[src/rtl/aidan_mcnay_prime_sched_if.sv]
// Handshake bundle between the user operand bus / prime datapath and the scheduler.
// The master side drives the operand and datapath result; the slave side is the scheduler.
interface aidan_mcnay_prime_sched_if #(
  parameter int WIDTH = 16
);
  logic [WIDTH-1:0] in_data;
  logic             dp_done;
  logic             dp_is_prime;
  logic [WIDTH-1:0] op_data;
  logic             dp_start;
  logic             dp_abort;
  logic             result_valid;
  logic             is_prime;
  logic             timeout_err;

  modport master (
    output in_data, dp_done, dp_is_prime,
    input  op_data, dp_start, dp_abort, result_valid, is_prime, timeout_err
  );

  modport slave (
    input  in_data, dp_done, dp_is_prime,
    output op_data, dp_start, dp_abort, result_valid, is_prime, timeout_err
  );
endinterface

[src/rtl/aidan_mcnay_prime_sched.sv]
// Prime-check scheduler: debounces the operand bus, launches the datapath,
// holds its result and aborts or relaunches whenever the operand changes.
module aidan_mcnay_prime_sched #(
  parameter int WIDTH          = 16,
  parameter int SETTLE_CYCLES  = 4,
  parameter int TIMEOUT_CYCLES = 65535
) (
  input  logic                   clk,
  input  logic                   rst_n,
  aidan_mcnay_prime_sched_if.slave bus
);

  typedef enum logic [1:0] {
    ST_SETTLE,
    ST_RUN,
    ST_DONE
  } state_e;

  localparam logic [7:0]  SETTLE_LAST  = 8'(SETTLE_CYCLES - 1);
  localparam logic [15:0] TIMEOUT_LAST = 16'(TIMEOUT_CYCLES - 1);

  state_e           state_q,      state_d;
  logic [7:0]       settle_cnt_q, settle_cnt_d;
  logic [15:0]      run_cnt_q,    run_cnt_d;
  logic [WIDTH-1:0] last_in_q,    last_in_d;
  logic [WIDTH-1:0] op_data_q,    op_data_d;
  logic             start_q,      start_d;
  logic             abort_q,      abort_d;
  logic             valid_q,      valid_d;
  logic             prime_q,      prime_d;
  logic             terr_q,       terr_d;
  logic             change;

  assign change    = (bus.in_data != last_in_q);
  assign last_in_d = bus.in_data;

  always_comb begin
    // NOTE: every next-state value gets a default first, so no path through
    // the case statement can leave one unassigned and infer a latch.
    state_d      = state_q;
    settle_cnt_d = settle_cnt_q;
    run_cnt_d    = run_cnt_q;
    op_data_d    = op_data_q;
    start_d      = 1'b0;
    abort_d      = 1'b0;
    valid_d      = valid_q;
    prime_d      = prime_q;
    terr_d       = terr_q;

    unique case (state_q)
      ST_SETTLE: begin
        valid_d = 1'b0;
        if (change) begin
          settle_cnt_d = 8'd0;
        end else if (settle_cnt_q == SETTLE_LAST) begin
          op_data_d = bus.in_data;
          start_d   = 1'b1;
          run_cnt_d = 16'd0;
          state_d   = ST_RUN;
        end else begin
          settle_cnt_d = settle_cnt_q + 8'd1;
        end
      end

      ST_RUN: begin
        // An operand change outranks a coincident result: that result is stale.
        if (change) begin
          abort_d      = 1'b1;
          settle_cnt_d = 8'd0;
          state_d      = ST_SETTLE;
        end else if (bus.dp_done) begin
          prime_d = bus.dp_is_prime;
          valid_d = 1'b1;
          terr_d  = 1'b0;
          state_d = ST_DONE;
        end else if (run_cnt_q == TIMEOUT_LAST) begin
          abort_d = 1'b1;
          terr_d  = 1'b1;
          valid_d = 1'b0;
          state_d = ST_DONE;
        end else begin
          run_cnt_d = run_cnt_q + 16'd1;
        end
      end

      ST_DONE: begin
        if (change) begin
          valid_d      = 1'b0;
          settle_cnt_d = 8'd0;
          state_d      = ST_SETTLE;
        end
      end

      default: state_d = ST_SETTLE;
    endcase
  end

  // NOTE: sequential state uses non-blocking assignments so every register
  // samples the pre-edge values, independent of statement order.
  always_ff @(posedge clk or negedge rst_n) begin
    if (!rst_n) begin
      state_q      <= ST_SETTLE;
      settle_cnt_q <= 8'd0;
      run_cnt_q    <= 16'd0;
      last_in_q    <= '0;
      op_data_q    <= '0;
      start_q      <= 1'b0;
      abort_q      <= 1'b0;
      valid_q      <= 1'b0;
      prime_q      <= 1'b0;
      terr_q       <= 1'b0;
    end else begin
      state_q      <= state_d;
      settle_cnt_q <= settle_cnt_d;
      run_cnt_q    <= run_cnt_d;
      last_in_q    <= last_in_d;
      op_data_q    <= op_data_d;
      start_q      <= start_d;
      abort_q      <= abort_d;
      valid_q      <= valid_d;
      prime_q      <= prime_d;
      terr_q       <= terr_d;
    end
  end

  assign bus.op_data      = op_data_q;
  assign bus.dp_start     = start_q;
  assign bus.dp_abort     = abort_q;
  assign bus.result_valid = valid_q;
  assign bus.is_prime     = prime_q;
  assign bus.timeout_err  = terr_q;

endmodule

[src/flat_wrapper.sv]
// flat-port wrapper written by rule: the top's interface ports become plain ports
module aidan_mcnay_prime_sched_flat 
#(
  parameter int WIDTH          = 16,
  parameter int SETTLE_CYCLES  = 4,
  parameter int TIMEOUT_CYCLES = 65535
)
  (clk, rst_n, bus_in_data, bus_dp_done, bus_dp_is_prime, bus_op_data, bus_dp_start, bus_dp_abort, bus_result_valid, bus_is_prime, bus_timeout_err);
  aidan_mcnay_prime_sched_if #(.WIDTH(WIDTH)) bus_i ();
  input  logic clk;
  input  logic rst_n;
  input wire logic [$bits(bus_i.in_data)-1:0] bus_in_data;
  input wire logic [$bits(bus_i.dp_done)-1:0] bus_dp_done;
  input wire logic [$bits(bus_i.dp_is_prime)-1:0] bus_dp_is_prime;
  output wire logic [$bits(bus_i.op_data)-1:0] bus_op_data;
  output wire logic [$bits(bus_i.dp_start)-1:0] bus_dp_start;
  output wire logic [$bits(bus_i.dp_abort)-1:0] bus_dp_abort;
  output wire logic [$bits(bus_i.result_valid)-1:0] bus_result_valid;
  output wire logic [$bits(bus_i.is_prime)-1:0] bus_is_prime;
  output wire logic [$bits(bus_i.timeout_err)-1:0] bus_timeout_err;
  assign bus_i.in_data = bus_in_data;
  assign bus_i.dp_done = bus_dp_done;
  assign bus_i.dp_is_prime = bus_dp_is_prime;
  assign bus_op_data = bus_i.op_data;
  assign bus_dp_start = bus_i.dp_start;
  assign bus_dp_abort = bus_i.dp_abort;
  assign bus_result_valid = bus_i.result_valid;
  assign bus_is_prime = bus_i.is_prime;
  assign bus_timeout_err = bus_i.timeout_err;
  aidan_mcnay_prime_sched #(.WIDTH(WIDTH), .SETTLE_CYCLES(SETTLE_CYCLES), .TIMEOUT_CYCLES(TIMEOUT_CYCLES)) u_core (.clk(clk), .rst_n(rst_n), .bus(bus_i));
endmodule
[config.mk]
export PLATFORM = ihp-sg13g2
export DESIGN_NAME = aidan_mcnay_prime_sched_flat
export DESIGN_NICKNAME = d
export VERILOG_FILES = /design/src/rtl/aidan_mcnay_prime_sched_if.sv /design/src/rtl/aidan_mcnay_prime_sched.sv /design/src/flat_wrapper.sv
export SDC_FILE = /design/constraint.sdc
export NUM_CORES = 1
export LEC_CHECK = 0
export BUFFER_PORTS_ARGS = -buffer_cell sg13g2_buf_4
export CORE_MARGIN = 20
export CORE_UTILIZATION = 40
export CTS_CLUSTER_DIAMETER = 40
export CTS_CLUSTER_SIZE = 5
export DETAILED_ROUTE_END_ITERATION = 16
export SYNTH_ARGS = -nofsm -noshare
export SYNTH_HDL_FRONTEND = slang
export SYNTH_SLANG_ARGS = --single-unit
[constraint.sdc]
create_clock -name clk -period 1.75 [get_ports clk]
set_clock_uncertainty 0.1 [all_clocks]
set_input_delay 0.35 -clock clk [delete_from_list [all_inputs] [get_ports clk]]
set_output_delay 0.35 -clock clk [all_outputs]
set_load 0.01 [all_outputs]
==> results of run 1 <==
## registers in the layout, summed over array words and instances, names as in the netlist
register,count
u_core.state_q,2
u_core.run_cnt_q,16
u_core.last_in_q,16
u_core.bus.op_data,16
u_core.bus.dp_start,1
u_core.bus.is_prime,1
u_core.bus.timeout_err,1
u_core.bus.dp_abort,1
u_core.bus.result_valid,1
u_core.settle_cnt_q,8
## logic make-up (layout without fill, tap and decap cells)
family          count (synthesis)  count (layout)  share of synthesized area
flops                          63              63                      0.578
simple gates                  114             114                      0.207
mux                            18              18                     0.0612
xor+xnor                       21              21                     0.0571
buf+inv                        20             114                     0.0265
compound gates                 40              40                     0.0703
## worst paths after layout
kind / start / endpoint / slack, ns / depth (start not counted)
min in group asynchronous: rst_n / u_core.last_in_q[9] / 0.12 / 1
worst max register to register: u_core.settle_cnt_q[2] / u_core.run_cnt_q[6] / 0.11 / 7
worst min-delay path: bus_dp_done / u_core.bus.timeout_err / 0.1 / 2
worst min register to register: u_core.bus.timeout_err / u_core.bus.timeout_err / 0.19 / 2
max in group asynchronous: rst_n / u_core.settle_cnt_q[2] / 0.97 / 3
worst max-delay path: bus_in_data[12] / u_core.settle_cnt_q[2] / 0.1 / 11
## critical path, delay by kind of cell
kind,cells,cell delay (ns)
AOI/OAI and AO/OA,1,0.08
and+or+nand+nor,4,0.43
buffers and inverters,5,0.83
xor gates and xnor gates,1,0.09
## metrics by stage
step	hold slack (ns)	util	setup WS, ns
after floorplan	0.175	-	0.135
after global placement	0.183	0.485	-0.0166
after detailed placement	0.183	0.485	0.000378
after CTS	0.00169	0.523	0.0103
after global routing	0.0773	0.537	0.00299
final	0.0973	0.537	0.0968
## cell type report
cell class | instances | share of cell area
sequential | 63 | 0.455
clock inverter | 1 | 0.000803
timing repair buffer | 88 | 0.167
clock buffer | 17 | 0.0578
multi-input combinational | 193 | 0.312
inverter | 8 | 0.00642
## repair_timing
action                     CTS  global route
hold endpoints to repair     5            11
setup endpoints to repair    0            30
hold buffers                 5            11
resized for setup            0             5
## per-layer routing
metal	routed length [um]	share of wire
Metal5	0	0
Metal4	29	0.0032
Metal3	3930	0.43
Metal2	5220	0.57
## layout by cell type (no fill, tap or decap), types with 2 or more instances in the layout
master	count
dfrbpq_1	63
buf_4	41
buf_1	21
buf_8	19
o21ai_1	18
mux2_1	18
a21oi_1	17
nand2_1	16
xnor2_1	16
nor2_1	15
dlygate4sd3_1	15
nand4_1	14
or3_1	11
nor3_1	10
nand3_1	10
and2_1	9
inv_1	9
buf_2	8
nand2b_1	6
nor2b_1	5
and4_1	5
xor2_1	5
or2_1	4
a22oi_1	3
or4_1	2
nor4_1	2
a21o_1	2
## power by group
part,switching (mW),internal (mW)
logic,0.0418,0.0553
clock network,0.390,0.689
registers,0.00449,1.95
==> flow_metrics.tcl, run 1 <==
set metrics [dict create \
    power_density_nw_per_um2 462 \
    fanout_violations 1 \
    rsz0062_at_grt "no" \
    dr.first_iter.drc_count 49 \
    cpPeakStageDelay_ns 0.36 \
    synthDominantAreaCellType "dfrbpq_1" \
    num-fill-cells 673 \
    avgRoutedWirePerCell_um 24.8 \
    final-hold-violation-count 0 \
    wire_length_of_the_first_global_routing_pass_um 14600 \
    global_route_metal3_utilization 0.0872 \
    die_area_um2 24200 \
    first_global_vias 2400 \
    yosys-top-cells-area "dfrbpq_1 58%, mux2_1 6.1%, xnor2_1 4.4%, o21ai_1 3.1%, a21oi_1 2.9%" \
    rows 29 \
    critPathLaunchType "input port" \
    dp.cells 337 \
    ioPinCount 41 \
    cts_made_buffers 17 \
    power.ir.vdd_worst_uv 8030 \
    cts.htree.levels 4 \
    clk-insertion-delay-late_ns 0.33 \
    timing.fmax_mhz 605 \
    seq_area_um2 3090 \
    antenna_cells_inserted 0 \
    globalRoutemetal4Util 0 \
    slew_worst_pin_ns 0.331 \
    setup_tns_ns 0 \
    critPathRequiredTime_ns 1.87 \
    yosysSeqAreaShare 0.578 \
    total_power_mw 3.13 \
    avgViaCountPerCell 6.16 \
    root_buffer "buf_4" \
    yosysUniqueCellTypes 27 \
    detailedPlacementHpwl_um 6770 \
    leakagePower_nw 416 \
    syn-num-nets 296 \
    routed-via-count 2278 \
    setup_viol 0 \
    critical_path.most_common_cell "buf_2" \
    area_delta_synth_final_pct 27.1 \
    grt.metal2_usage 0.138 \
    drv_slew 0 \
    drt_drc_violations_left 0 \
    floorplan.initialDensity 0.423 \
    post_synth_most_frequent_cells "63 x dfrbpq_1, 18 x mux2_1, 18 x o21ai_1, 17 x a21oi_1, 17 x nand2_1" \
    netlist_area_um2 5340 \
    floorplan.core_area_um2 12600 \
    floorplan.tapcells 0 \
    min_path_type "input port to register" \
    crit_path_max_fanout 7 \
    final_period_minus_worst_setup_slack_ns 1.65 \
    worstPathArrival_ns 1.77 \
    cts_buffer_depth 2 \
    postCtsSetupRepairBufs 0 \
    post_synth_inst_count 276 \
    run_status "finished, violations left" \
    finalWeightedCongestion 0.460 \
    clk_pin_slew_worst_paths_ns 0.03 \
    timing.critical_path.to_type "register" \
    final_min_period_over_clock_period 0.945 \
    post_dp_cell_area_um2 6130 \
    timing.slew.headroom 0.868 \
    yosysWarnings 1 \
    final_layout_size_suffix_gt1_frac 0.192 \
    critPathSlowestCell "dlygate4sd3_1" \
    initial_antenna_violation_count 0 \
    synth_most_common_cell "dfrbpq_1" \
    postRouteAntennaNets 0 \
    layout.cells.non_filler 370 \
    grt-busiest-layer "Metal2" \
    violations "max-fanout violations" \
    design.final.nets 391 \
    postRouteWirelength_um 9180 \
    drv.max_cap_violation_count 0 \
    ordered_list_of_cells_on_the_worst_path "dlygate4sd3_1 -> buf_4 -> xnor2_1 -> nand4_1 -> nor4_2 -> buf_8 -> buf_2 -> buf_2 -> nand2b_1 -> a21oi_1 -> or2_1" \
    synth_ff_type "dfrbpq_1" \
    synth_area_per_cell_um2 19.3 \
    clock_tree_from_tritoncts "done" \
    path_class "input port to register" \
    floorplan.die.height_um 156 \
    stdcell_area_um2 6780 \
    tot_gr_track_use 0.0547 \
    synth-seq-cells 63 \
    tritoncts_num_sinks 63 \
    length_of_the_first_detailed_routing_pass_in_iterations 4 \
    chipWidth_um 156 \
    grt_remaining_overflow 0 \
    multiInputGateArea_um2 2120 \
    io_buffers 40 \
    grt_max_degree 17 \
    synth_largest_type_area_fraction 0.578 \
]
(Power assumes the default switching activity.)
==> inputs of run 2 (changes only) <==
--- a/config.mk
+++ b/config.mk
@@ -11,6 +11,7 @@
 export CTS_CLUSTER_DIAMETER = 40
 export CTS_CLUSTER_SIZE = 5
 export DETAILED_ROUTE_END_ITERATION = 16
+export GPL_TIMING_DRIVEN = 0
 export SYNTH_ARGS = -nofsm -noshare
 export SYNTH_HDL_FRONTEND = slang
 export SYNTH_SLANG_ARGS = --single-unit
==> run 2 against run 1 <==
The run still ends with max-fanout violations unresolved. Largest power group unchanged. Die area unchanged. Routed wire length increased by 8.5%. Power increased by 0.23%. Clock power about the same. Critical endpoint is now u_core.settle_cnt_q[1]. Critical path type is now register to register. Largest cell class unchanged. Sequential share of layout area decreased by 0.68 points. Register-to-register slack got worse by 0.02 ns.
==> flow_metrics.tcl, run 2 (synthesis results as in run 1) <==
set metrics [dict create \
    run_status "finished, violations left" \
    violations "max-fanout violations" \
    critPathSlowestCell "nand4_1" \
    floorplan.initialDensity 0.423 \
    antenna_cells_inserted 0 \
    chipWidth_um 156 \
    routed-via-count 2370 \
    reg2reg_slack_ns 0.09 \
    drv.max_cap_violation_count 0 \
    io_buffers 40 \
    timing.slew.headroom 0.854 \
    finalWeightedCongestion 0.459 \
    floorplan.tapcells 0 \
    tot_gr_track_use 0.0583 \
    crit_path_max_fanout 8 \
    cts.htree.levels 4 \
    power_switching_share 0.141 \
    clk-insertion-delay-late_ns 0.33 \
    dr.first_iter.drc_count 106 \
    p_clk_frac 0.346 \
    leakagePower_nw 409 \
    cts_buffer_depth 2 \
    fanout_violations 1 \
    power.internal_mw 2.70 \
    tritoncts_num_sinks 63 \
    design.final.nets 398 \
    path_class "register to register" \
    grt_remaining_overflow 0 \
    mostFrequentLayoutCell "dfrbpq_1" \
    net-switching-power_uw 443 \
    critPathLaunchType "register" \
    rows 29 \
    crit-reg2reg-capture "u_core.settle_cnt_q[1]" \
    cts_made_buffers 17 \
    power_density_nw_per_um2 456 \
    clk_pin_slew_worst_paths_ns 0.03 \
    floorplan.core_area_um2 12600 \
    setup_viol 0 \
    final_period_minus_worst_setup_slack_ns 1.66 \
    most_used_cells_in_the_layout_excluding_fill_and_tap_cells "63 x dfrbpq_1, 43 x buf_4, 22 x buf_1, 21 x buf_8" \
    stdcell_area_um2 6890 \
    r2r_cells 10 \
    drt_drc_violations_left 0 \
    post_dp_cell_area_um2 6070 \
    comb_power_share 0.031 \
    postRouteWirelength_um 9960 \
    drv_slew 0 \
    cp-endpoint "u_core.settle_cnt_q[1]" \
    slew_worst_pin_ns 0.367 \
    floorplan.die.height_um 156 \
    avgRoutedWirePerCell_um 26.4 \
    power.ir.vdd_worst_uv 5570 \
    timing.fmax_mhz 601 \
    area_delta_synth_final_pct 29.0 \
    power.share.sequential 0.623 \
    grt_max_degree 17 \
    final_layout_size_suffix_gt1_frac 0.204 \
    total_power_mw 3.14 \
    clock_tree_from_tritoncts "done" \
    first_global_vias 2434 \
    critPathLaunch "u_core.last_in_q[14]" \
    detailedPlacementHpwl_um 7210 \
    final_min_period_over_clock_period 0.951 \
    critPathRequiredTime_ns 1.85 \
    cpPeakStageDelay_ns 0.22 \
    worstPathArrival_ns 1.76 \
    die_area_um2 24200 \
    setup_tns_ns 0 \
    wire_length_of_the_first_global_routing_pass_um 15500 \
    ordered_list_of_cells_on_the_worst_path "xnor2_1 -> nand4_1 -> nor4_2 -> buf_2 -> buf_2 -> buf_8 -> buf_2 -> buf_4 -> a21oi_1 -> nor3_1" \
    timing.critical_path.to_type "register" \
    root_buffer "buf_4" \
    avgViaCountPerCell 6.29 \
    timing.rr.start "u_core.last_in_q[14]" \
    min_path_type "input port to register" \
    critical_path.most_common_cell "buf_2" \
    initial_antenna_violation_count 0 \
    ioPinCount 41 \
    final-hold-violation-count 0 \
    postRouteAntennaNets 0 \
    length_of_the_first_detailed_routing_pass_in_iterations 4 \
]
## run 2: worst max-delay path: cells and delay by family, from the launching register on
kind | cells | cell delay (ns)
buffers and inverters | 5 | 0.55
AND/OR/NAND/NOR | 3 | 0.53
flip-flops | 1 | 0.18
XOR/XNOR | 1 | 0.09
AO/OA/AOI/OAI | 1 | 0.07
## run 2: what timing repair did
item,4_1_cts,5_1_grt
hold buffers,3,13
setup buffers,3,4
endpoints found under the setup margin,36,24
pin swaps,3,5
resized for setup,8,15
endpoints found under the hold margin,3,13
## run 2: metal layers
metal / up-vias / routed length [um] / global-route usage
Metal5: - / 6 / 0
Metal4: 2 / 153 / 0
Metal3: 48 / 4060 / 0.0849
Metal2: 1097 / 5740 / 0.157
Metal1: 1223 / - / -
## run 2: worst min path at each step
stage / from / to / slack (ns) / depth (start not counted)
after global routing: bus_dp_done / u_core.bus.timeout_err / 0.08 / 2
after detailed placement: u_core.bus.timeout_err / u_core.bus.timeout_err / 0.18 / 2
after floorplan: u_core.settle_cnt_q[1] / u_core.settle_cnt_q[1] / 0.17 / 2
after global placement: u_core.bus.timeout_err / u_core.bus.timeout_err / 0.18 / 2
after CTS: bus_in_data[0] / u_core.last_in_q[0] / 0.0004 / 1
final: bus_dp_done / u_core.bus.timeout_err / 0.09 / 2
## run 2: final cells by class
| type | instances | area (um2) |
|---|---|---|
| Inverter | 8 | 43.5 |
| Timing Repair Buffer | 84 | 1130 |
| Buffer | 11 | 109 |
| Clock inverter | 1 | 5.44 |
| Sequential cell | 63 | 3090 |
| Multi-Input combinational cell | 193 | 2120 |
| Fill cell | 677 | 5740 |
| Clock buffer | 17 | 392 |
## run 2: power groups by stage
| stage | sequential (mW) | combinational [mW] | clock [mW] |
|---|---|---|---|
| after detailed placement | 1.97 | 0.0778 | 0 |
| after global routing | 1.96 | 0.108 | 1.16 |
| final | 1.96 | 0.0983 | 1.09 |
| after CTS | 1.96 | 0.0824 | 1.11 |
| after floorplan | 1.97 | 0.0190 | 0 |
| after global placement | 1.97 | 0.0708 | 0 |
## run 2: per-stage QoR
stage / instances / hold slack, ns / worst slack (ns) / util
floorplan: 276 / 0.175 / 0.135 / -
finish: 377 / 0.0931 / 0.0857 / 0.545
CTS: 361 / 0.000355 / 0.00900 / 0.520
global route: 377 / 0.0782 / -0.0147 / 0.545
global placement: 316 / 0.177 / -0.323 / 0.469
detailed placement: 337 / 0.179 / -0.633 / 0.481
==> inputs of run 3 (changes only) <==
--- a/config.mk
+++ b/config.mk
@@ -5,12 +5,12 @@
 export SDC_FILE = /design/constraint.sdc
 export NUM_CORES = 1
 export LEC_CHECK = 0
-export BUFFER_PORTS_ARGS = -buffer_cell sg13g2_buf_4
 export CORE_MARGIN = 20
 export CORE_UTILIZATION = 40
 export CTS_CLUSTER_DIAMETER = 40
 export CTS_CLUSTER_SIZE = 5
 export DETAILED_ROUTE_END_ITERATION = 16
+export DONT_BUFFER_PORTS = 1
 export GPL_TIMING_DRIVEN = 0
 export SYNTH_ARGS = -nofsm -noshare
 export SYNTH_HDL_FRONTEND = slang
==> run 3 against run 2 <==
The run still ends with max-fanout violations unresolved. First-iteration DRC count shrank 2.8%. Non-clock buffer count down 45. Core utilization down 4.3 points. Cell count fell by 12%. Maximum frequency is 0.51% higher.
==> flow_metrics.tcl, run 3 (synthesis results as in run 1) <==
set metrics [dict create \
    cpPeakStageDelay_ns 0.21 \
    rsz0062_at_grt "yes" \
    length_of_the_first_detailed_routing_pass_in_iterations 4 \
    drv_slew 0 \
    antenna_cells_inserted 0 \
    setup_viol 0 \
    final_layout_size_suffix_gt1_frac 0.127 \
    net-switching-power_uw 401 \
    detailedPlacementHpwl_um 6170 \
    crit_path_max_fanout 8 \
    dp.cells 287 \
    die_area_um2 24200 \
    power.internal_mw 2.67 \
    cts_buffer_depth 2 \
    slew_worst_pin_ns 0.406 \
    ioPinCount 41 \
    run_status "finished, violations left" \
    finalWeightedCongestion 0.461 \
    total_power_mw 3.08 \
    final_min_period_over_clock_period 0.946 \
    comb_power_share 0.015 \
    rows 29 \
    violations "max-fanout violations" \
    layout.cells.non_filler 332 \
    final_period_minus_worst_setup_slack_ns 1.66 \
    grt_remaining_overflow 0 \
    fanout_violations 1 \
    clock_tree_from_tritoncts "done" \
    ordered_list_of_cells_on_the_worst_path "or4_1 -> or3_1 -> nor3_2 -> and2_1 -> buf_2 -> buf_4 -> buf_2 -> buf_8 -> mux2_1" \
    leakagePower_nw 439 \
    timing.fmax_mhz 604 \
    root_buffer "buf_4" \
    metal3_wirelength_um 3930 \
    dr.first_iter.drc_count 103 \
    floorplan.initialDensity 0.423 \
    first_global_vias 2275 \
    floorplan.tapcells 0 \
    critPathRequiredTime_ns 1.85 \
    drt_drc_violations_left 0 \
    grt_max_degree 64 \
    drv.max_cap_violation_count 0 \
    path_class "register to register" \
    cts_made_buffers 17 \
    drt-metal2-wl_um 5140 \
    worstPathArrival_ns 1.76 \
    critPathLaunchType "register" \
    tot_gr_track_use 0.0530 \
    critical_path.most_common_cell "buf_2" \
    metal4RoutedLength_um 91 \
    min_path_type "input port to async pin" \
    tritoncts_num_sinks 63 \
    clk_pin_slew_worst_paths_ns 0.03 \
    timing.slew.headroom 0.838 \
    floorplan.die.height_um 156 \
    floorplan.core_area_um2 12600 \
    design.final.nets 353 \
    postRouteAntennaNets 0 \
    chipWidth_um 156 \
    postLayoutCoreUtil 0.502 \
    area_delta_synth_final_pct 18.8 \
    postRouteWirelength_um 9160 \
    initial_antenna_violation_count 0 \
    timing.critical_path.to_type "register" \
    routed-via-count 2179 \
    power_switching_share 0.130 \
    io_buffers 0 \
    final-hold-violation-count 0 \
    most_used_cells_in_the_layout_excluding_fill_and_tap_cells "63 x dfrbpq_1, 20 x buf_8, 18 x o21ai_1, 18 x mux2_1" \
    setup_tns_ns 0 \
    p_clk_frac 0.349 \
    avgViaCountPerCell 6.56 \
    hold-worst-slack_ns 0.0317 \
    power.ir.vdd_worst_uv 5510 \
    cts.htree.levels 4 \
    critPathSlowestCell "dfrbpq_1" \
    mostFrequentLayoutCell "dfrbpq_1" \
    power_density_nw_per_um2 485 \
    power.share.sequential 0.636 \
    wire_length_of_the_first_global_routing_pass_um 14400 \
    avgRoutedWirePerCell_um 27.6 \
    clk-insertion-delay-late_ns 0.32 \
]
[run 3: cell type report]
cell class | instances | area [um2]
plain buffers | 11 | 109
clock buffers | 17 | 392
clock inverters | 1 | 5.44
fillers | 676 | 6290
inverters | 8 | 43.5
multi-input cells | 193 | 2150
flip-flops and latches | 63 | 3090
repair buffers | 39 | 550
[run 3: per-stage QoR]
stage | instance area [um2] | worst slack [ns]
3_5_place_dp | 5420 | -0.554
2_1_floorplan | 5340 | 0.135
4_1_cts | 6140 | 0.000423
3_3_place_gp | 5340 | -0.213
5_1_grt | 6340 | -0.0294
6_report | 6340 | 0.0941
[run 3: power by group through the flow]
stage / Sequential, mW / Combinational, mW / Clock (mW)
6_report: 1.96 / 0.0452 / 1.07
4_1_cts: 1.96 / 0.0457 / 1.10
5_1_grt: 1.96 / 0.0488 / 1.15
3_5_place_dp: 1.97 / 0.0214 / 0
2_1_floorplan: 1.97 / 0.0190 / 0
3_3_place_gp: 1.97 / 0.0215 / 0
[run 3: path summary, 6_finish.rpt]
kind | start | endpoint | slack (ns) | cells after the start
worst max-delay path | u_core.settle_cnt_q[2] | u_core.bus.op_data[15] | 0.09 | 9
worst min-delay path | rst_n | u_core.bus.op_data[9] | 0.03 | 0
worst max register to register | u_core.settle_cnt_q[2] | u_core.bus.op_data[15] | 0.09 | 9
worst min register to register | u_core.run_cnt_q[8] | u_core.run_cnt_q[8] | 0.22 | 2
max in group asynchronous | rst_n | u_core.settle_cnt_q[6] | 1.47 | 0
min in group clk | bus_in_data[6] | u_core.bus.op_data[6] | 0.06 | 1
[run 3: critical path, delay by kind of cell, from the launching register on]
kind                   cells  cell delay (ns)
buffers and inverters      4             0.43
DFF                        1             0.21
and+or+nand+nor            4             0.63
muxes                      1             0.16
[run 3: per-layer routing]
| metal | share of wire | global-route usage | vias to the layer above |
|---|---|---|---|
| Metal1 | - | - | 1143 |
| Metal2 | 0.56 | 0.136 | 1009 |
| Metal3 | 0.43 | 0.0821 | 27 |
| Metal4 | 0.0099 | 0 | 0 |
| Metal5 | 0 | 0 | - |
[run 3: repair_timing]
action | CTS | global route
gates resized for setup | 8 | 22
pin swaps | 3 | 5
setup endpoints to repair | 43 | 25
hold buffers | 17 | 0
setup buffers | 4 | 7
endpoints found under the hold margin | 17 | 0
